This design was run with modified .lib files in place of the original ASAP7 PDK's. Gate delays, capacitances and power were changed (see the excerpt below), so these are not the results of the original ASAP7. The PDK's .lef, .gds and wire RC files are unchanged.

File: config.mk
export PLATFORM = asap7
export DESIGN_NAME = mem_access_unit
export DESIGN_NICKNAME = d
export VERILOG_FILES = /design/src/rtl/mem_access_unit.sv
export SDC_FILE = /design/constraint.sdc
export NUM_CORES = 1
export LEC_CHECK = 0
export BC_NLDM_LIB_FILES = /design/modified/asap7sc7p5t_AO_RVT_FF_nldm_211120.lib /design/modified/asap7sc7p5t_INVBUF_RVT_FF_nldm_220122.lib /design/modified/asap7sc7p5t_OA_RVT_FF_nldm_211120.lib /design/modified/asap7sc7p5t_SIMPLE_RVT_FF_nldm_211120.lib /design/modified/asap7sc7p5t_SEQ_RVT_FF_nldm_220123.lib
export BUFFER_PORTS_ARGS = -buffer_cell BUFx2_ASAP7_75t_R
export CORE_ASPECT_RATIO = 0.9
export CORE_MARGIN = 3
export CORE_UTILIZATION = 48
export CORNER = BC
export CTS_BUF_LIST = BUFx16f_ASAP7_75t_R
export DETAILED_ROUTE_END_ITERATION = 10
export PLACE_DENSITY = 0.79
export SETUP_SLACK_MARGIN = 40.0
export SLEW_MARGIN = 40
export SYNTH_ARGS = -nofsm -noshare
export SYNTH_HDL_FRONTEND = slang
export SYNTH_SLANG_ARGS = --single-unit
File: constraint.sdc
# times in ps, capacitances in fF
create_clock -name Clk -period 330 [get_ports Clk]
set_input_delay 66 -clock Clk [delete_from_list [all_inputs] [get_ports Clk]]
set_output_delay 66 -clock Clk [all_outputs]
set_load 5 [all_outputs]
File: src/rtl/mem_access_unit.sv
// mem_access_unit: memory-side stage behind the LC-3 bus mux.
// Holds MAR/MDR. Runs single-word SRAM reads and writes with a fixed
// WAIT_CYCLES strobe window. Pulses mem_rdy for one cycle when an access
// completes.
//
// Optional build macro MMIO_LED_EN maps address 16'hFFFF to I/O. A read
// returns {4'b0, SW} and a write updates LED. SRAM strobes stay inactive for
// these accesses, and the timing matches a normal access.
//
// Handshake: mem_rd_req / mem_wr_req are sampled only while IDLE (busy=0).
// A request seen on a rising edge is accepted on that edge and stays
// committed until completion. Completion is the single-cycle mem_rdy pulse.
// While busy, all requests and register loads are ignored.
module mem_access_unit #(
  parameter int WAIT_CYCLES = 2,
  parameter int ADDR_W      = 16
) (
  input  logic              Clk,
  input  logic              Reset,
  input  logic [15:0]       bus_in,
  input  logic              LD_MAR,
  input  logic              LD_MDR,
  input  logic              MIO_EN,
  input  logic              mem_rd_req,
  input  logic              mem_wr_req,
  input  logic [15:0]       mem_rdata,
`ifdef MMIO_LED_EN
  input  logic [11:0]       SW,
  output logic [11:0]       LED,
`endif
  output logic [ADDR_W-1:0] MAR,
  output logic [15:0]       MDR,
  output logic [ADDR_W-1:0] mem_addr,
  output logic [15:0]       mem_wdata,
  output logic              mem_ce_n,
  output logic              mem_oe_n,
  output logic              mem_we_n,
  output logic              mem_rdy,
  output logic              busy,
  output logic [1:0]        state_dbg
);

  typedef enum logic [1:0] {
    S_IDLE = 2'd0,
    S_RD   = 2'd1,
    S_WR   = 2'd2,
    S_DONE = 2'd3
  } state_t;

  localparam logic [3:0]        LAST_CNT  = 4'(WAIT_CYCLES - 1);
  localparam logic [ADDR_W-1:0] MMIO_ADDR = ADDR_W'(16'hFFFF);

  state_t            state;
  state_t            next_state;
  logic [3:0]        cnt;
  logic [3:0]        cnt_d;
  logic [ADDR_W-1:0] mar_d;
  logic [15:0]       mdr_d;
  logic              last;
  logic              mmio_cur;
  logic              mmio_next;
  logic              ce_n_d;
  logic              oe_n_d;
  logic              we_n_d;
  logic              rdy_d;
  logic              busy_d;

  assign last      = (cnt == LAST_CNT);
  assign mem_addr  = MAR;
  assign mem_wdata = MDR;
  assign state_dbg = state;

`ifdef MMIO_LED_EN
  // MAR is frozen during an access, so the current MAR identifies an I/O access.
  assign mmio_cur  = (MAR == MMIO_ADDR);
  assign mmio_next = (mar_d == MMIO_ADDR);
`else
  assign mmio_cur  = 1'b0;
  assign mmio_next = 1'b0;
`endif

  // State register.
  always_ff @(posedge Clk) begin
    if (Reset) state <= S_IDLE;
    else       state <= next_state;
  end

  // Next-state logic: read wins over write, and the window ends on the last count.
  always_comb begin
    next_state = state;
    unique case (state)
      S_IDLE: begin
        if (mem_rd_req)      next_state = S_RD;
        else if (mem_wr_req) next_state = S_WR;
      end
      S_RD:   if (last) next_state = S_DONE;
      S_WR:   if (last) next_state = S_DONE;
      S_DONE: next_state = S_IDLE;
      default: next_state = S_IDLE;
    endcase
  end

  // Datapath next values. Loads apply only in IDLE; read data is captured on the last RD cycle.
  always_comb begin
    mar_d = MAR;
    mdr_d = MDR;
    cnt_d = 4'd0;
    unique case (state)
      S_IDLE: begin
        if (LD_MAR)            mar_d = ADDR_W'(bus_in);
        if (LD_MDR && !MIO_EN) mdr_d = bus_in;
      end
      S_RD: begin
        if (!last) begin
          cnt_d = cnt + 4'd1;
        end else begin
`ifdef MMIO_LED_EN
          mdr_d = mmio_cur ? {4'b0000, SW} : mem_rdata;
`else
          mdr_d = mem_rdata;
`endif
        end
      end
      S_WR: begin
        if (!last) cnt_d = cnt + 4'd1;
      end
      default: cnt_d = 4'd0;
    endcase
  end

  // Output decode from the next state so every strobe leaves a flop.
  always_comb begin
    ce_n_d = 1'b1;
    oe_n_d = 1'b1;
    we_n_d = 1'b1;
    rdy_d  = (next_state == S_DONE);
    busy_d = (next_state != S_IDLE);
    if (next_state == S_RD && !mmio_next) begin
      ce_n_d = 1'b0;
      oe_n_d = 1'b0;
    end
    if (next_state == S_WR && !mmio_next) begin
      ce_n_d = 1'b0;
      we_n_d = 1'b0;
    end
  end

  // Registers for the datapath, counter and outputs; reset aborts any access.
  always_ff @(posedge Clk) begin
    if (Reset) begin
      MAR      <= '0;
      MDR      <= 16'h0000;
      cnt      <= 4'd0;
      mem_ce_n <= 1'b1;
      mem_oe_n <= 1'b1;
      mem_we_n <= 1'b1;
      mem_rdy  <= 1'b0;
      busy     <= 1'b0;
    end else begin
      MAR      <= mar_d;
      MDR      <= mdr_d;
      cnt      <= cnt_d;
      mem_ce_n <= ce_n_d;
      mem_oe_n <= oe_n_d;
      mem_we_n <= we_n_d;
      mem_rdy  <= rdy_d;
      busy     <= busy_d;
    end
  end

`ifdef MMIO_LED_EN
  // LED register: updated when an I/O write reaches the end of its window.
  always_ff @(posedge Clk) begin
    if (Reset) begin
      LED <= 12'h000;
    end else if (state == S_WR && last && mmio_cur) begin
      LED <= MDR[11:0];
    end
  end
`endif

endmodule

File: asap7_excerpts/config.mk
# Some lines of asap7/config.mk
# The design's config.mk overrides what is set with ?=.
export DONT_USE_CELLS          = *x1p*_ASAP7* *xp*_ASAP7*
export DONT_USE_CELLS          += SDF* ICG*
export IO_PLACER_H             ?= M4
export IO_PLACER_V             ?= M5
export MIN_ROUTING_LAYER       ?= M2
export MIN_CLK_ROUTING_LAYER   ?= M4
export MAX_ROUTING_LAYER       ?= M7
File: asap7_excerpts/tech.lef
# Some lines of asap7/lef/asap7_tech_1x_201209.lef
LAYER M1
  TYPE ROUTING ;
  DIRECTION VERTICAL ;
  PITCH 0.036 ;
  WIDTH 0.018 ;
END M1
LAYER M2
  TYPE ROUTING ;
  DIRECTION HORIZONTAL ;
  WIDTH 0.018 ;
  PITCH 0.045 0.036 ;
END M2
LAYER M3
  TYPE ROUTING ;
  DIRECTION VERTICAL ;
  PITCH 0.036 ;
  WIDTH 0.018 ;
END M3
LAYER M4
  TYPE ROUTING ;
  DIRECTION HORIZONTAL ;
  PITCH 0.048 ;
  WIDTH 0.024 ;
END M4
LAYER M5
  TYPE ROUTING ;
  DIRECTION VERTICAL ;
  PITCH 0.048 ;
  WIDTH 0.024 ;
END M5
LAYER M6
  TYPE ROUTING ;
  DIRECTION HORIZONTAL ;
  PITCH 0.064 ;
  WIDTH 0.032 ;
END M6
LAYER M7
  TYPE ROUTING ;
  DIRECTION VERTICAL ;
  PITCH 0.064 ;
  WIDTH 0.032 ;
  TYPE ROUTING ;
  DIRECTION VERTICAL ;
END M7
# Some lines of asap7/lef/asap7sc7p5t_28_R_1x_220121a.lef
SITE asap7sc7p5t
  CLASS CORE ;
  SIZE 0.054 BY 0.270 ;
END asap7sc7p5t
File: asap7_excerpts/setRC.tcl
# Some lines of asap7/setRC.tcl
# kohm/um and fF/um, for estimates until the routed wires are extracted.
set_layer_rc -layer M2 -resistance 4.62311E-02 -capacitance 1.84542E-01
set_layer_rc -layer M3 -resistance 3.63251E-02 -capacitance 1.53955E-01
set_layer_rc -layer M4 -resistance 2.03083E-02 -capacitance 1.89434E-01
set_layer_rc -layer M5 -resistance 1.93005E-02 -capacitance 1.71593E-01
set_layer_rc -layer M6 -resistance 1.18619E-02 -capacitance 1.76146E-01
set_layer_rc -layer M7 -resistance 1.25311E-02 -capacitance 1.47030E-01
set_wire_rc -signal -resistance 3.23151E-02 -capacitance 1.73323E-01
set_wire_rc -clock -resistance 5.13971E-02 -capacitance 1.44549E-01
File: asap7_excerpts/modified/cells.lib
/* modified .lib: these are not the original PDK's values */
/* An excerpt, not the whole library; the values are the modified ones that the flow read. It holds,
   for a selection of cell families, the type with the most instances after synthesis (run 1). It
   also covers part of the worst setup path after synthesis (run 1). Delay tables are given for some
   arcs of that path, cut to the rows and columns near its slews and loads. Where several tables fit
   an arc's edges, the slowest sets its delay; tables that set no delay on this path are left out.
   The other tables are samples, cut to their first index points. Units and nominal conditions, the
   same in each file, are given once. Other cells, attributes and tables are omitted. */
/* /design/modified/asap7sc7p5t_AO_RVT_FF_nldm_211120.lib (modified) */
library (asap7sc7p5t_AO_RVT_FF_nldm_211120) {
  delay_model : table_lookup;
  capacitive_load_unit (1,ff);
  leakage_power_unit : "1pW";
  time_unit : "1ps";
  voltage_unit : "1V";
  nom_voltage : 0.77;
  lu_table_template (delay_template_7x7_x1) {
    variable_1 : input_net_transition;
    variable_2 : total_output_net_capacitance;
  }
  cell (AO21x1_ASAP7_75t_R) {
    area : 0.08748;
    leakage_power () {
      value : 37.7269;
    }
    pin (Y) {
      direction : output;
      function : "(A1 * A2) + (B)";
      max_capacitance : 46.08;
      timing () {
        related_pin : "A1";
        timing_sense : positive_unate;
        timing_type : combinational;
        cell_rise (delay_template_7x7_x1) {
          index_1 ("5, 10");
          index_2 ("0.72, 1.44, 2.88");
          values ( \
            "20.181, 23.904, 30.5724", \
            "21.618, 25.347, 32.0066" \
          );
        }
      }
    }
    pin (A1) {
      direction : input;
      capacitance : 0.75021;
    }
    pin (A2) {
      direction : input;
      capacitance : 0.767349;
    }
    pin (B) {
      direction : input;
      capacitance : 0.7677;
    }
  }
}
/* /design/modified/asap7sc7p5t_INVBUF_RVT_FF_nldm_220122.lib (modified) */
library (asap7sc7p5t_INVBUF_RVT_FF_nldm_211120) {
  lu_table_template (delay_template_7x7_x1) {
    variable_1 : input_net_transition;
    variable_2 : total_output_net_capacitance;
  }
  power_lut_template (power_template_7x7_x1) {
    variable_1 : input_transition_time;
    variable_2 : total_output_net_capacitance;
  }
  cell (BUFx12f_ASAP7_75t_R) {
    area : 0.26244;
    pin (Y) {
      direction : output;
      function : "A";
      max_capacitance : 368.64;
      timing () {
        related_pin : "A";
        timing_sense : positive_unate;
        timing_type : combinational;
        cell_rise (delay_template_7x7_x1) {
          index_1 ("10, 20, 40");
          index_2 ("5.76, 11.52, 23.04, 46.08");
          values ( \
            "19.9352, 22.7181, 27.5363, 36.3187", \
            "23.6674, 26.4825, 31.321, 40.123", \
            "28.7825, 31.6443, 36.5645, 45.4306" \
          );
        }
      }
    }
    pin (A) {
      direction : input;
      capacitance : 2.93998;
    }
  }
  cell (BUFx2_ASAP7_75t_R) {
    area : 0.0729;
    leakage_power () {
      value : 42.6195;
    }
    pin (Y) {
      direction : output;
      function : "A";
      max_capacitance : 92.16;
      internal_power () {
        related_pin : "A";
        rise_power (power_template_7x7_x1) {
          index_1 ("5, 10");
          index_2 ("1.44, 2.88, 5.76");
          values ( \
            "0.148703, 0.155489, 0.162691", \
            "0.144252, 0.150161, 0.157017" \
          );
        }
      }
    }
    pin (A) {
      direction : input;
      capacitance : 0.652057;
    }
  }
  cell (INVx1_ASAP7_75t_R) {
    area : 0.04374;
    leakage_power () {
      value : 29.3546;
    }
    pin (Y) {
      direction : output;
      function : "!A";
      max_capacitance : 46.08;
    }
    pin (A) {
      direction : input;
      capacitance : 0.758925;
    }
  }
  cell (INVx4_ASAP7_75t_R) {
    area : 0.08748;
    pin (Y) {
      direction : output;
      function : "!A";
      max_capacitance : 184.32;
      timing () {
        related_pin : "A";
        timing_sense : negative_unate;
        timing_type : combinational;
        cell_rise (delay_template_7x7_x1) {
          index_1 ("40, 80");
          index_2 ("2.88, 5.76, 11.52");
          values ( \
            "15.3017, 20.7566, 29.3329", \
            "20.509, 27.9588, 39.3408" \
          );
        }
      }
    }
    pin (A) {
      direction : input;
      capacitance : 2.87856;
    }
  }
}
/* /design/modified/asap7sc7p5t_OA_RVT_FF_nldm_211120.lib (modified) */
library (asap7sc7p5t_OA_RVT_FF_nldm_211120) {
  lu_table_template (delay_template_7x7_x1) {
    variable_1 : input_net_transition;
    variable_2 : total_output_net_capacitance;
  }
  power_lut_template (power_template_7x7_x1) {
    variable_1 : input_transition_time;
    variable_2 : total_output_net_capacitance;
  }
  cell (OA211x2_ASAP7_75t_R) {
    area : 0.11664;
    leakage_power () {
      value : 71.4155;
    }
    pin (Y) {
      direction : output;
      function : "(A1 * B * C) + (A2 * B * C)";
      max_capacitance : 92.16;
      internal_power () {
        related_pin : "C";
        when : "(!A1 * A2 * B)";
        rise_power (power_template_7x7_x1) {
          index_1 ("5, 10");
          index_2 ("1.44, 2.88");
          values ( \
            "0.128192, 0.131543", \
            "0.127003, 0.130241" \
          );
        }
      }
    }
    pin (A1) {
      direction : input;
      capacitance : 0.703516;
    }
    pin (A2) {
      direction : input;
      capacitance : 0.741545;
    }
    pin (B) {
      direction : input;
      capacitance : 0.568122;
    }
    pin (C) {
      direction : input;
      capacitance : 0.581439;
    }
  }
  cell (OA221x2_ASAP7_75t_R) {
    area : 0.23328;
    pin (Y) {
      direction : output;
      function : "(A1 * B1 * C) + (A1 * B2 * C) + (A2 * B1 * C) + (A2 * B2 * C)";
      max_capacitance : 92.16;
      timing () {
        related_pin : "A1";
        timing_sense : positive_unate;
        timing_type : combinational;
        when : "(!A2 * B1 * B2 * C)";
        cell_fall (delay_template_7x7_x1) {
          index_1 ("20, 40");
          index_2 ("1.44, 2.88");
          values ( \
            "33.5203, 36.696", \
            "38.7715, 41.9829" \
          );
        }
      }
    }
    pin (A1) {
      direction : input;
      capacitance : 1.25033;
    }
    pin (A2) {
      direction : input;
      capacitance : 1.33251;
    }
    pin (B1) {
      direction : input;
      capacitance : 1.22554;
    }
    pin (B2) {
      direction : input;
      capacitance : 1.31167;
    }
    pin (C) {
      direction : input;
      capacitance : 1.28128;
    }
  }
}
/* /design/modified/asap7sc7p5t_SIMPLE_RVT_FF_nldm_211120.lib (modified) */
library (asap7sc7p5t_SIMPLE_RVT_FF_nldm_250407) {
  lu_table_template (delay_template_7x7) {
    variable_1 : input_net_transition;
    variable_2 : total_output_net_capacitance;
  }
  cell (AND3x1_ASAP7_75t_R) {
    area : 0.08748;
    cell_leakage_power : 42.5583;
    leakage_power () {
      value : 42.5583;
    }
    pin (Y) {
      direction : output;
      function : "(A * B * C)";
      max_capacitance : 46.08;
    }
    pin (A) {
      direction : input;
      capacitance : 0.646789;
    }
    pin (B) {
      direction : input;
      capacitance : 0.606323;
    }
    pin (C) {
      direction : input;
      capacitance : 0.638963;
    }
  }
  cell (AND5x2_ASAP7_75t_R) {
    area : 0.2916;
    pin (Y) {
      direction : output;
      function : "(A * B * C * D * E)";
      max_capacitance : 368.64;
      timing () {
        related_pin : "C";
        timing_sense : positive_unate;
        timing_type : combinational;
        cell_rise (delay_template_7x7) {
          index_1 ("20, 40, 80");
          index_2 ("5.76, 11.52");
          values ( \
            "44.585, 55.4726", \
            "47.9807, 58.9805", \
            "52.7093, 63.918" \
          );
        }
      }
    }
    pin (A) {
      direction : input;
      capacitance : 1.07576;
    }
    pin (B) {
      direction : input;
      capacitance : 1.02821;
    }
    pin (C) {
      direction : input;
      capacitance : 1.05969;
    }
    pin (D) {
      direction : input;
      capacitance : 1.02672;
    }
    pin (E) {
      direction : input;
      capacitance : 1.01512;
    }
  }
  cell (NAND2x1_ASAP7_75t_R) {
    area : 0.08748;
    cell_leakage_power : 61.3392;
    leakage_power () {
      value : 61.3392;
    }
    pin (Y) {
      direction : output;
      function : "(!A) + (!B)";
      max_capacitance : 46.08;
      timing () {
        related_pin : "A";
        timing_sense : negative_unate;
        timing_type : combinational;
        cell_rise (delay_template_7x7) {
          index_1 ("5, 10, 20");
          index_2 ("0.72, 1.44, 2.88");
          values ( \
            "8.53043, 10.7329, 15.0142", \
            "10.3334, 12.549, 16.8595", \
            "13.5237, 16.16, 20.6404" \
          );
        }
      }
    }
    pin (A) {
      direction : input;
      capacitance : 1.13293;
    }
    pin (B) {
      direction : input;
      capacitance : 1.13458;
    }
  }
  cell (NOR2x2_ASAP7_75t_R) {
    area : 0.1458;
    cell_leakage_power : 66.9763;
    leakage_power () {
      value : 66.9763;
    }
    pin (Y) {
      direction : output;
      function : "(!A * !B)";
      max_capacitance : 92.16;
      timing () {
        related_pin : "A";
        timing_sense : negative_unate;
        timing_type : combinational;
        cell_fall (delay_template_7x7) {
          index_1 ("10, 20");
          index_2 ("5.76, 11.52");
          values ( \
            "25.4321, 38.0251", \
            "31.2426, 43.9292" \
          );
        }
      }
    }
    pin (A) {
      direction : input;
      capacitance : 2.7408;
    }
    pin (B) {
      direction : input;
      capacitance : 2.89455;
    }
  }
  cell (OR2x2_ASAP7_75t_R) {
    area : 0.08748;
    cell_leakage_power : 95.0511;
    leakage_power () {
      value : 95.0511;
    }
    pin (Y) {
      direction : output;
      function : "(A) + (B)";
      max_capacitance : 92.16;
      timing () {
        related_pin : "A";
        timing_sense : positive_unate;
        timing_type : combinational;
        cell_rise (delay_template_7x7) {
          index_1 ("5, 10");
          index_2 ("1.44, 2.88");
          values ( \
            "15.4264, 17.9701", \
            "17.112, 19.6491" \
          );
        }
      }
    }
    pin (A) {
      direction : input;
      capacitance : 0.757837;
    }
    pin (B) {
      direction : input;
      capacitance : 0.755095;
    }
  }
  cell (XNOR2x2_ASAP7_75t_R) {
    area : 0.16038;
    cell_leakage_power : 89.5317;
    leakage_power () {
      value : 89.5317;
    }
    pin (Y) {
      direction : output;
      function : "(A * B) + (!A * !B)";
      max_capacitance : 92.16;
      timing () {
        related_pin : "A";
        timing_sense : non_unate;
        timing_type : combinational;
        cell_rise (delay_template_7x7) {
          index_1 ("5, 10");
          index_2 ("1.44, 2.88");
          values ( \
            "27.9927, 31.0536", \
            "29.5524, 32.6207" \
          );
        }
      }
    }
    pin (A) {
      direction : input;
      capacitance : 1.49349;
    }
    pin (B) {
      direction : input;
      capacitance : 1.39979;
    }
  }
}
/* /design/modified/asap7sc7p5t_SEQ_RVT_FF_nldm_220123.lib (modified) */
library (asap7sc7p5t_SEQ_RVT_FF_nldm_220123) {
  lu_table_template (delay_template_7x7) {
    variable_1 : input_net_transition;
    variable_2 : total_output_net_capacitance;
  }
  power_lut_template (passive_power_template_7x1) {
    variable_1 : input_transition_time;
  }
  cell (DFFHQNx1_ASAP7_75t_R) {
    area : 0.2916;
    leakage_power () {
      value : 96.4467;
    }
    pin (QN) {
      direction : output;
      function : "IQN";
      max_capacitance : 46.08;
      timing () {
        related_pin : "CLK";
        timing_sense : non_unate;
        timing_type : rising_edge;
        cell_fall (delay_template_7x7) {
          index_1 ("5, 10");
          index_2 ("5.76, 11.52");
          values ( \
            "54.4595, 70.4193", \
            "56.1103, 72.0543" \
          );
        }
      }
    }
    pin (CLK) {
      direction : input;
      capacitance : 0.626412;
      internal_power () {
        when : "(!D * !QN)";
        fall_power (passive_power_template_7x1) {
          index_1 ("5, 10");
          values ( \
            "0.532855, 0.528554" \
          );
        }
      }
    }
    pin (D) {
      direction : input;
      capacitance : 0.74562;
    }
    ff (IQN,IQNN) {
      clocked_on : "CLK";
      next_state : "!D";
    }
  }
}
The following results are with the modified .lib, not the original.
# Cells and area after synthesis (run 1), for the excerpt's cell types
# synth_cells_by_type
cell_type,count,area_um2
INVx1,47,2.056
BUFx2,46,3.353
DFFHQNx1,43,12.539
AO21x1,20,1.750
AND3x1,19,1.662
OA211x2,18,2.100
NAND2x1,18,1.575
OA221x2,16,3.732
OR2x2,16,1.400
AND5x2,1,0.292
BUFx12f,1,0.262
XNOR2x2,1,0.160
NOR2x2,1,0.146
INVx4,1,0.087
other types (11),24,2.391
total,272,33.505

# Cell delays on the worst setup path before layout (run 1)
# No wires, ideal clock.
# synth_launch
path_kind,reg-to-reg
launch_clk_at_ps,0.0
# synth_arcs
cell_type,pins,edges,input_transition_ps,load_cap_fF,arc_delay_ps,t_out_ps
DFFHQNx1,CLK -> QN,rise -> fall,0.0,6.63,55.2,55.2
INVx4,A -> Y,fall -> rise,45.6,5.01,20.3,75.5
AND5x2,C -> Y,rise -> rise,24.7,2.94,40.0,115.5
BUFx12f,A -> Y,rise -> rise,20.5,11.93,26.8,142.3
NOR2x2,A -> Y,rise -> fall,16.4,8.94,36.2,178.4
BUFx6f,A -> Y,fall -> fall,52.3,12.40,41.7,220.2
OA221x2,A1 -> Y,fall -> fall,23.0,0.74,32.8,253.0
# synth_path_end
arrival_ps,253.0
required_ps,318.4
setup_slack_ps,65.5

The following results are with the modified .lib, not the original.
==> metrics, run 1 <==
Worst EP arrival=329 ps; Ports=110; vias in the first global route=2,488; Mean Syn Cell Area=0.1232 µm²; Die ar.=206.2 µm²; TritonCTS Buffers=5; First DRT Iteration DRCs=42; Core ar.=66.13 µm²; Finish-stage setup viols=0; post-cts hold buffer count=0; Area contributors post-synth=DFFHQNx1 37%, OA221x2 11%, BUFx2 10%; Mapped Area=33.51 µm²; post-CTS resize count=0; Placer Congestion=0.5510; total grt overflow=0; DR vias/cell=6.438; Max Cap Viol=0; DRT Pass-1 Iters=3; relative slew slack=0.5806; Area growth, synth to finish=23.59%; Hold Fails Final Rpt=0; Slew Limit Fails=0; WL/cell=2.418 µm; WS Path Type=reg -> reg; flops & latches, synth=between 40 and 50; Flop pwr share=0.326; Fin Clk Skew=3.240 ps; number of port buffers=around 110; CTS tree=done; final period utilization=0.8490; Worst VDD drop=between 0.004 and 0.005 V; critical path fanouts, max=18; Post-DRT Antenna Nets=0; PwrDens=12,940 nW/µm²; Slew @ Worst Pin=roughly 130 ps; final net count=384; via count=2,575; most common cell in the netlist=INVx1; Switching Share=0.4246; Sink Count=43; top cell type by total area after synthesis=DFFHQNx1; worst hold path class=in -> reg; Synth top cells by count=47 x INVx1, 46 x BUFx2, 43 x DFFHQNx1; share of flip-flops with an asynchronous set or reset=0; RSZ-0062 raised after global routing=false; hpwl dp=807.2 µm; hold_ws=45.76 ps; share of the synthesized area in the top cell type=0.3742; Startpoint Class=register; fin area=41.41 µm²; clock buffer depth=2; GRT Overall Usage=0.05563; post-synthesis sequential area ratio=0.3742; first-pass GRT wire length=1.419 mm; Leak=16.22 nW; share of cells above drive strength 1=0.5349; Routed WL=approximately 970 µm; setup TNS=0 ps; Worst Path Required=379 ps; FMAX=3569 MHz; Yosys warnings=1; sw power=between 200 and 250 µW; root buf cell=BUFx16f; crit end category=register; Post-DP Area=approximately 40 µm²; crit path time final=roughly 280 ps; post-synthesis cell type count=25; clock share of power=0.329; Comb pwr share=0.345; H-tree depth=2; post-CTS setup buffers=0; ant diodes=0; Die Y-Extent=13.93 µm; num rows=28; Clock Latency Late Sink=51 ps; Core Util, Final=0.6261; outcome=finished clean; # DRC=0; clk slew on worst S/H paths=14 ps; largest net degree at the start of global routing=26; Int Pwr=308.2 µW; Primary FF master, synth=DFFHQNx1; Net Count, Synth=311; Synth Instances=272; Initial Utilization=0.5066; Die X=14.81 µm
stage by stage:
| stage | power [mW] | setup WS [ps] | cells |
|---|---|---|---|
| floorplan | 0.3293 | 65.46 | 272 |
| detailed placement | 0.3658 | 49.24 | 394 |
| global route | 0.5527 | 41.24 | 400 |
| CTS | 0.5393 | 50.63 | 400 |
| global placement | 0.3643 | 52.11 | 394 |
| finish | 0.5357 | 49.83 | 400 |
worst paths after layout:
kind                      startpoint                   to  slack (ps)  cells past startpoint
max          state_dbg[1]$_SDFF_PP0_    cnt[3]$_SDFF_PP0_          50                      4
min reg2reg        cnt[0]$_SDFF_PP0_    cnt[0]$_SDFF_PP0_          64                      1
min                        bus_in[4]  MAR[4]$_SDFFE_PP0P_          46                      2
max reg2reg  state_dbg[1]$_SDFF_PP0_    cnt[3]$_SDFF_PP0_          50                      4
logic make-up after synthesis:
family / count (synthesis) / share of synthesized area
buffers and inverters: 98 / 0.1815
DFF: 43 / 0.3742
AOI/OAI and AO/OA: 59 / 0.2428
xor gates and xnor gates: 2 / 0.009574
and+or+nand+nor: 70 / 0.1919
flip-flops by register name, indices dropped and copies added (netlist names):
signal	count
MAR	16
mem_oe_n	1
cnt	4
mem_rdy	1
mem_ce_n	1
mem_we_n	1
busy	1
state_dbg	2
MDR	16
power groups by stage:
stage          combinational [mW]  clock [mW]  sequential [mW]
3_3_place_gp                0.186           0            0.179
2_1_floorplan               0.153           0            0.177
3_5_place_dp                0.187           0            0.179
6_report                    0.185       0.176            0.174
5_1_grt                     0.195       0.183            0.175
4_1_cts                     0.188       0.177            0.175
final cells by class:
| class | count | area [µm²] |
|---|---|---|
| tap | 56 | 1.633 |
| multi-input combinational | 131 | 14.89 |
| fill | 386 | 24.73 |
| sequential | 43 | 12.54 |
| timing repair buffer | 116 | 8.558 |
| inverter | 48 | 2.143 |
| clock buffer | 5 | 1.604 |
| clock inverter | 1 | 0.04374 |
critical path: stages (launching register included):
cell and delay, ps:
DFFHQNx1 67, BUFx3 53, NAND2x1 67, AOI21x1 50
AND2x2 35
layer usage:
layer	vias to the layer above	track usage	share of wire	wire length, µm
M1	1003	-	-	-
M2	1295	0.09690	0.30	291
M3	198	0.09747	0.40	389
M4	79	0.04631	0.18	172
M5	0	0.03618	0.12	114
M6	0	0	0	0
M7	-	0	0	0
cell usage in the layout (no fill, tap or decap):
cell / instances
INVx4: 1
BUFx2: 109
OA21x2: 2
BUFx3: 7
XNOR2x2: 1
AND2x2: 6
OAI21x1: 2
OR2x2: 16
OA211x2: 18
NOR2x1: 1
AND5x2: 1
DFFHQNx1: 43
BUFx16f: 5
XOR2x2: 1
OR3x1: 5
INVx1: 48
OR4x1: 2
OA221x2: 16
AO21x1: 20
AOI21x1: 1
NAND2x1: 18
AND4x1: 1
AND3x1: 19
NOR2x2: 1
No activity file was read; power rests on OpenSTA's default activity.
==> inputs of run 2 (changes only) <==
CORE_UTILIZATION = 45   (was 48)
PLACE_DENSITY = 0.77   (was 0.79)
clock period = 230 ps   (was 330 ps; I/O delays follow)
The following results are with the modified .lib, not the original.
==> run 2 against run 1 <==
  * Core utilization up 7.5 points
  * Largest power group unchanged
  * Clock power up 55%
  * Hold slack worse by 21 ps
==> metrics, run 2 (synthesis gave the netlist of run 1 again) <==
crit end category=output pin (was register); Slew @ Worst Pin=66.64 ps (was 134.2 ps); Hold Fails Final Rpt=0 (unchanged); hold depth=2 (unchanged); most frequent cells in the layout=72 x BUFx3, 46 x BUFx2, 41 x DFFHQNx1 (was 109 x BUFx2, 48 x INVx1, 43 x DFFHQNx1); final net count=428 (was 384); clk slew on worst S/H paths=15 ps (was 14 ps); FMAX=4508 MHz; M4 WL=150 µm (was 172 µm); wire length on M2=366 µm (was 291 µm); clock buffer depth=2 (unchanged); Ports=110 (unchanged); num rows=29 (was 28); Largest regs=MAR: 16 flops, MDR: 16 flops, cnt: 4 flops (unchanged); largest net degree at the start of global routing=20 (was 26); Worst EP arrival=176 ps (was 329 ps); most common cell after layout, fill and taps aside=BUFx3 (was BUFx2); Sink Count=43 (unchanged); filler instances=337 (was 386); Area growth, synth to finish=47.74% (was 23.59%); Max Cap Viol=0 (unchanged); Post-DRT Antenna Nets=0 (unchanged); number of port buffers=109 (unchanged); R2R Setup Slk=12 ps (was 50 ps); hpwl dp=804 µm (was 807.2 µm); worst r2r dst=cnt[1]$_SDFF_PP0_ (was cnt[3]$_SDFF_PP0_); Finish-stage setup viols=0 (unchanged); Worst VDD drop=0.006285 V (was 0.004357 V); Slew Limit Fails=0 (unchanged); worst hold path class=in -> reg (unchanged); Leak=21.65 nW (was 16.22 nW); M3 wire len=448 µm (was 389 µm); PwrDens=17,400 nW/µm² (was 12,940 nW/µm²); Die X=15.10 µm (was 14.81 µm); Die ar.=214.1 µm² (was 206.2 µm²); Clock Latency Late Sink=51 ps (about the same); via count=2,831 (was 2,575); outcome=finished clean (unchanged); first-pass GRT wire length=1.521 mm (was 1.419 mm); Crit Reg-Reg Startpoint=state_dbg[1]$_SDFF_PP0_ (unchanged); Initial Utilization=0.4745 (was 0.5066); GRT Overall Usage=0.05724 (was 0.05563); # DRC=0 (unchanged); fin area=49.50 µm² (was 41.41 µm²); Startpoint Class=register (unchanged); Die Y-Extent=14.19 µm (was 13.93 µm); ant diodes=0 (unchanged); hold path start=bus_in[2] (was bus_in[4]); DRT Pass-1 Iters=4 (was 3); Reg area=12.57 µm² (was 12.54 µm²); Core ar.=70.61 µm² (was 66.13 µm²); post-cts hold buffer count=0 (unchanged); Final WS setup=8.158 ps (was 49.83 ps); vias in the first global route=2,709 (was 2,488); H-tree depth=2 (unchanged); Worst Reg-to-Reg Cells=8 (was 4); share of cells above drive strength 1=0.6974 (was 0.5349); First DRT Iteration DRCs=16 (was 42); Post-Place Worst Slack=9.266 ps (was 49.24 ps); Worst Path Required=184 ps (was 379 ps); RSZ-0062 raised after global routing=true (was false); critical path fanouts, max=2 (was 18); multi-input combinational cell area=15.03 µm² (was 14.89 µm²); hold_ws=24.55 ps (was 45.76 ps); final period utilization=0.9645; DR vias/cell=6.319 (was 6.438); root buf cell=BUFx16f (unchanged); Routed WL=1.062 mm (was 967 µm); WS Path Type=reg -> out (was reg -> reg); Core Util, Final=0.7010 (was 0.6261); total grt overflow=0 (unchanged); WL/cell=2.371 µm (was 2.418 µm); crit path time final=221.8 ps; relative slew slack=0.7917 (was 0.5806); hold endpoint=MAR[2]$_SDFFE_PP0P_ (was MAR[4]$_SDFFE_PP0P_); TritonCTS Buffers=5 (unchanged); Post-DP Area=41.51 µm² (was 39.76 µm²); Placer Congestion=0.5107 (was 0.5510); CTS tree=done (unchanged); Fin Clk Skew=3.931 ps (was 3.240 ps)
[run 2: metrics by stage]
step / std cells / TNS, ps / power (mW)
2_1_floorplan: 272 / -260.5 / 0.4783
3_3_place_gp: 409 / 0 / 0.5361
3_5_place_dp: 409 / 0 / 0.5385
4_1_cts: 436 / 0 / 0.8387
5_1_grt: 448 / 0 / 0.8891
6_report: 448 / 0 / 0.8614
[run 2: layer usage]
metal | global-route usage | vias to the layer above | share of wire
M6 | 0 | 0 | 0
M2 | 0.1070 | 1469 | 0.34
M1 | - | 1093 | -
M7 | 0 | - | 0
M5 | 0.03236 | 0 | 0.090
M3 | 0.1016 | 203 | 0.42
M4 | 0.04217 | 66 | 0.14
[run 2: critical path: stages, from the launching register on]
cell and delay (ps):
DFFHQNx1 43, BUFx3 31, INVx6 10, BUFx6f 19, BUFx6f 21
[run 2: power by group]
group | internal (mW) | switching, mW | leakage, nW
Sequential | 0.233 | 0.0182 | 4.46
Combinational | 0.125 | 0.213 | 16.3
Clock | 0.135 | 0.137 | 0.917
[run 2: how the worst max path moves through the flow]
stage	start	endpoint	slack [ps]
3_3_place_gp	MIO_EN	MDR[3]$_SDFFE_PP0P_	12
2_1_floorplan	cnt[0]$_SDFF_PP0_	MDR[10]$_SDFFE_PP0P_	-26
3_5_place_dp	MIO_EN	MDR[1]$_SDFFE_PP0P_	9
5_1_grt	state_dbg[1]$_SDFF_PP0_	state_dbg[1]	1
4_1_cts	state_dbg[1]$_SDFF_PP0_	state_dbg[1]	6
6_report	state_dbg[1]$_SDFF_PP0_	state_dbg[1]	8
[run 2: layout make-up]
type / count / area share
clock buffers: 5 / 0.03240
clock inverters: 3 / 0.004124
inverters: 48 / 0.05479
multi-input cells: 131 / 0.3037
flip-flops and latches: 43 / 0.2539
well taps: 58 / 0.03417
repair buffers: 160 / 0.3169
[run 2: what timing repair did]
item	CTS	global route
gates resized for setup	88	70
setup buffers	15	10
endpoints found under the setup margin	98	108
gates cloned	4	2
pin swaps	9	4
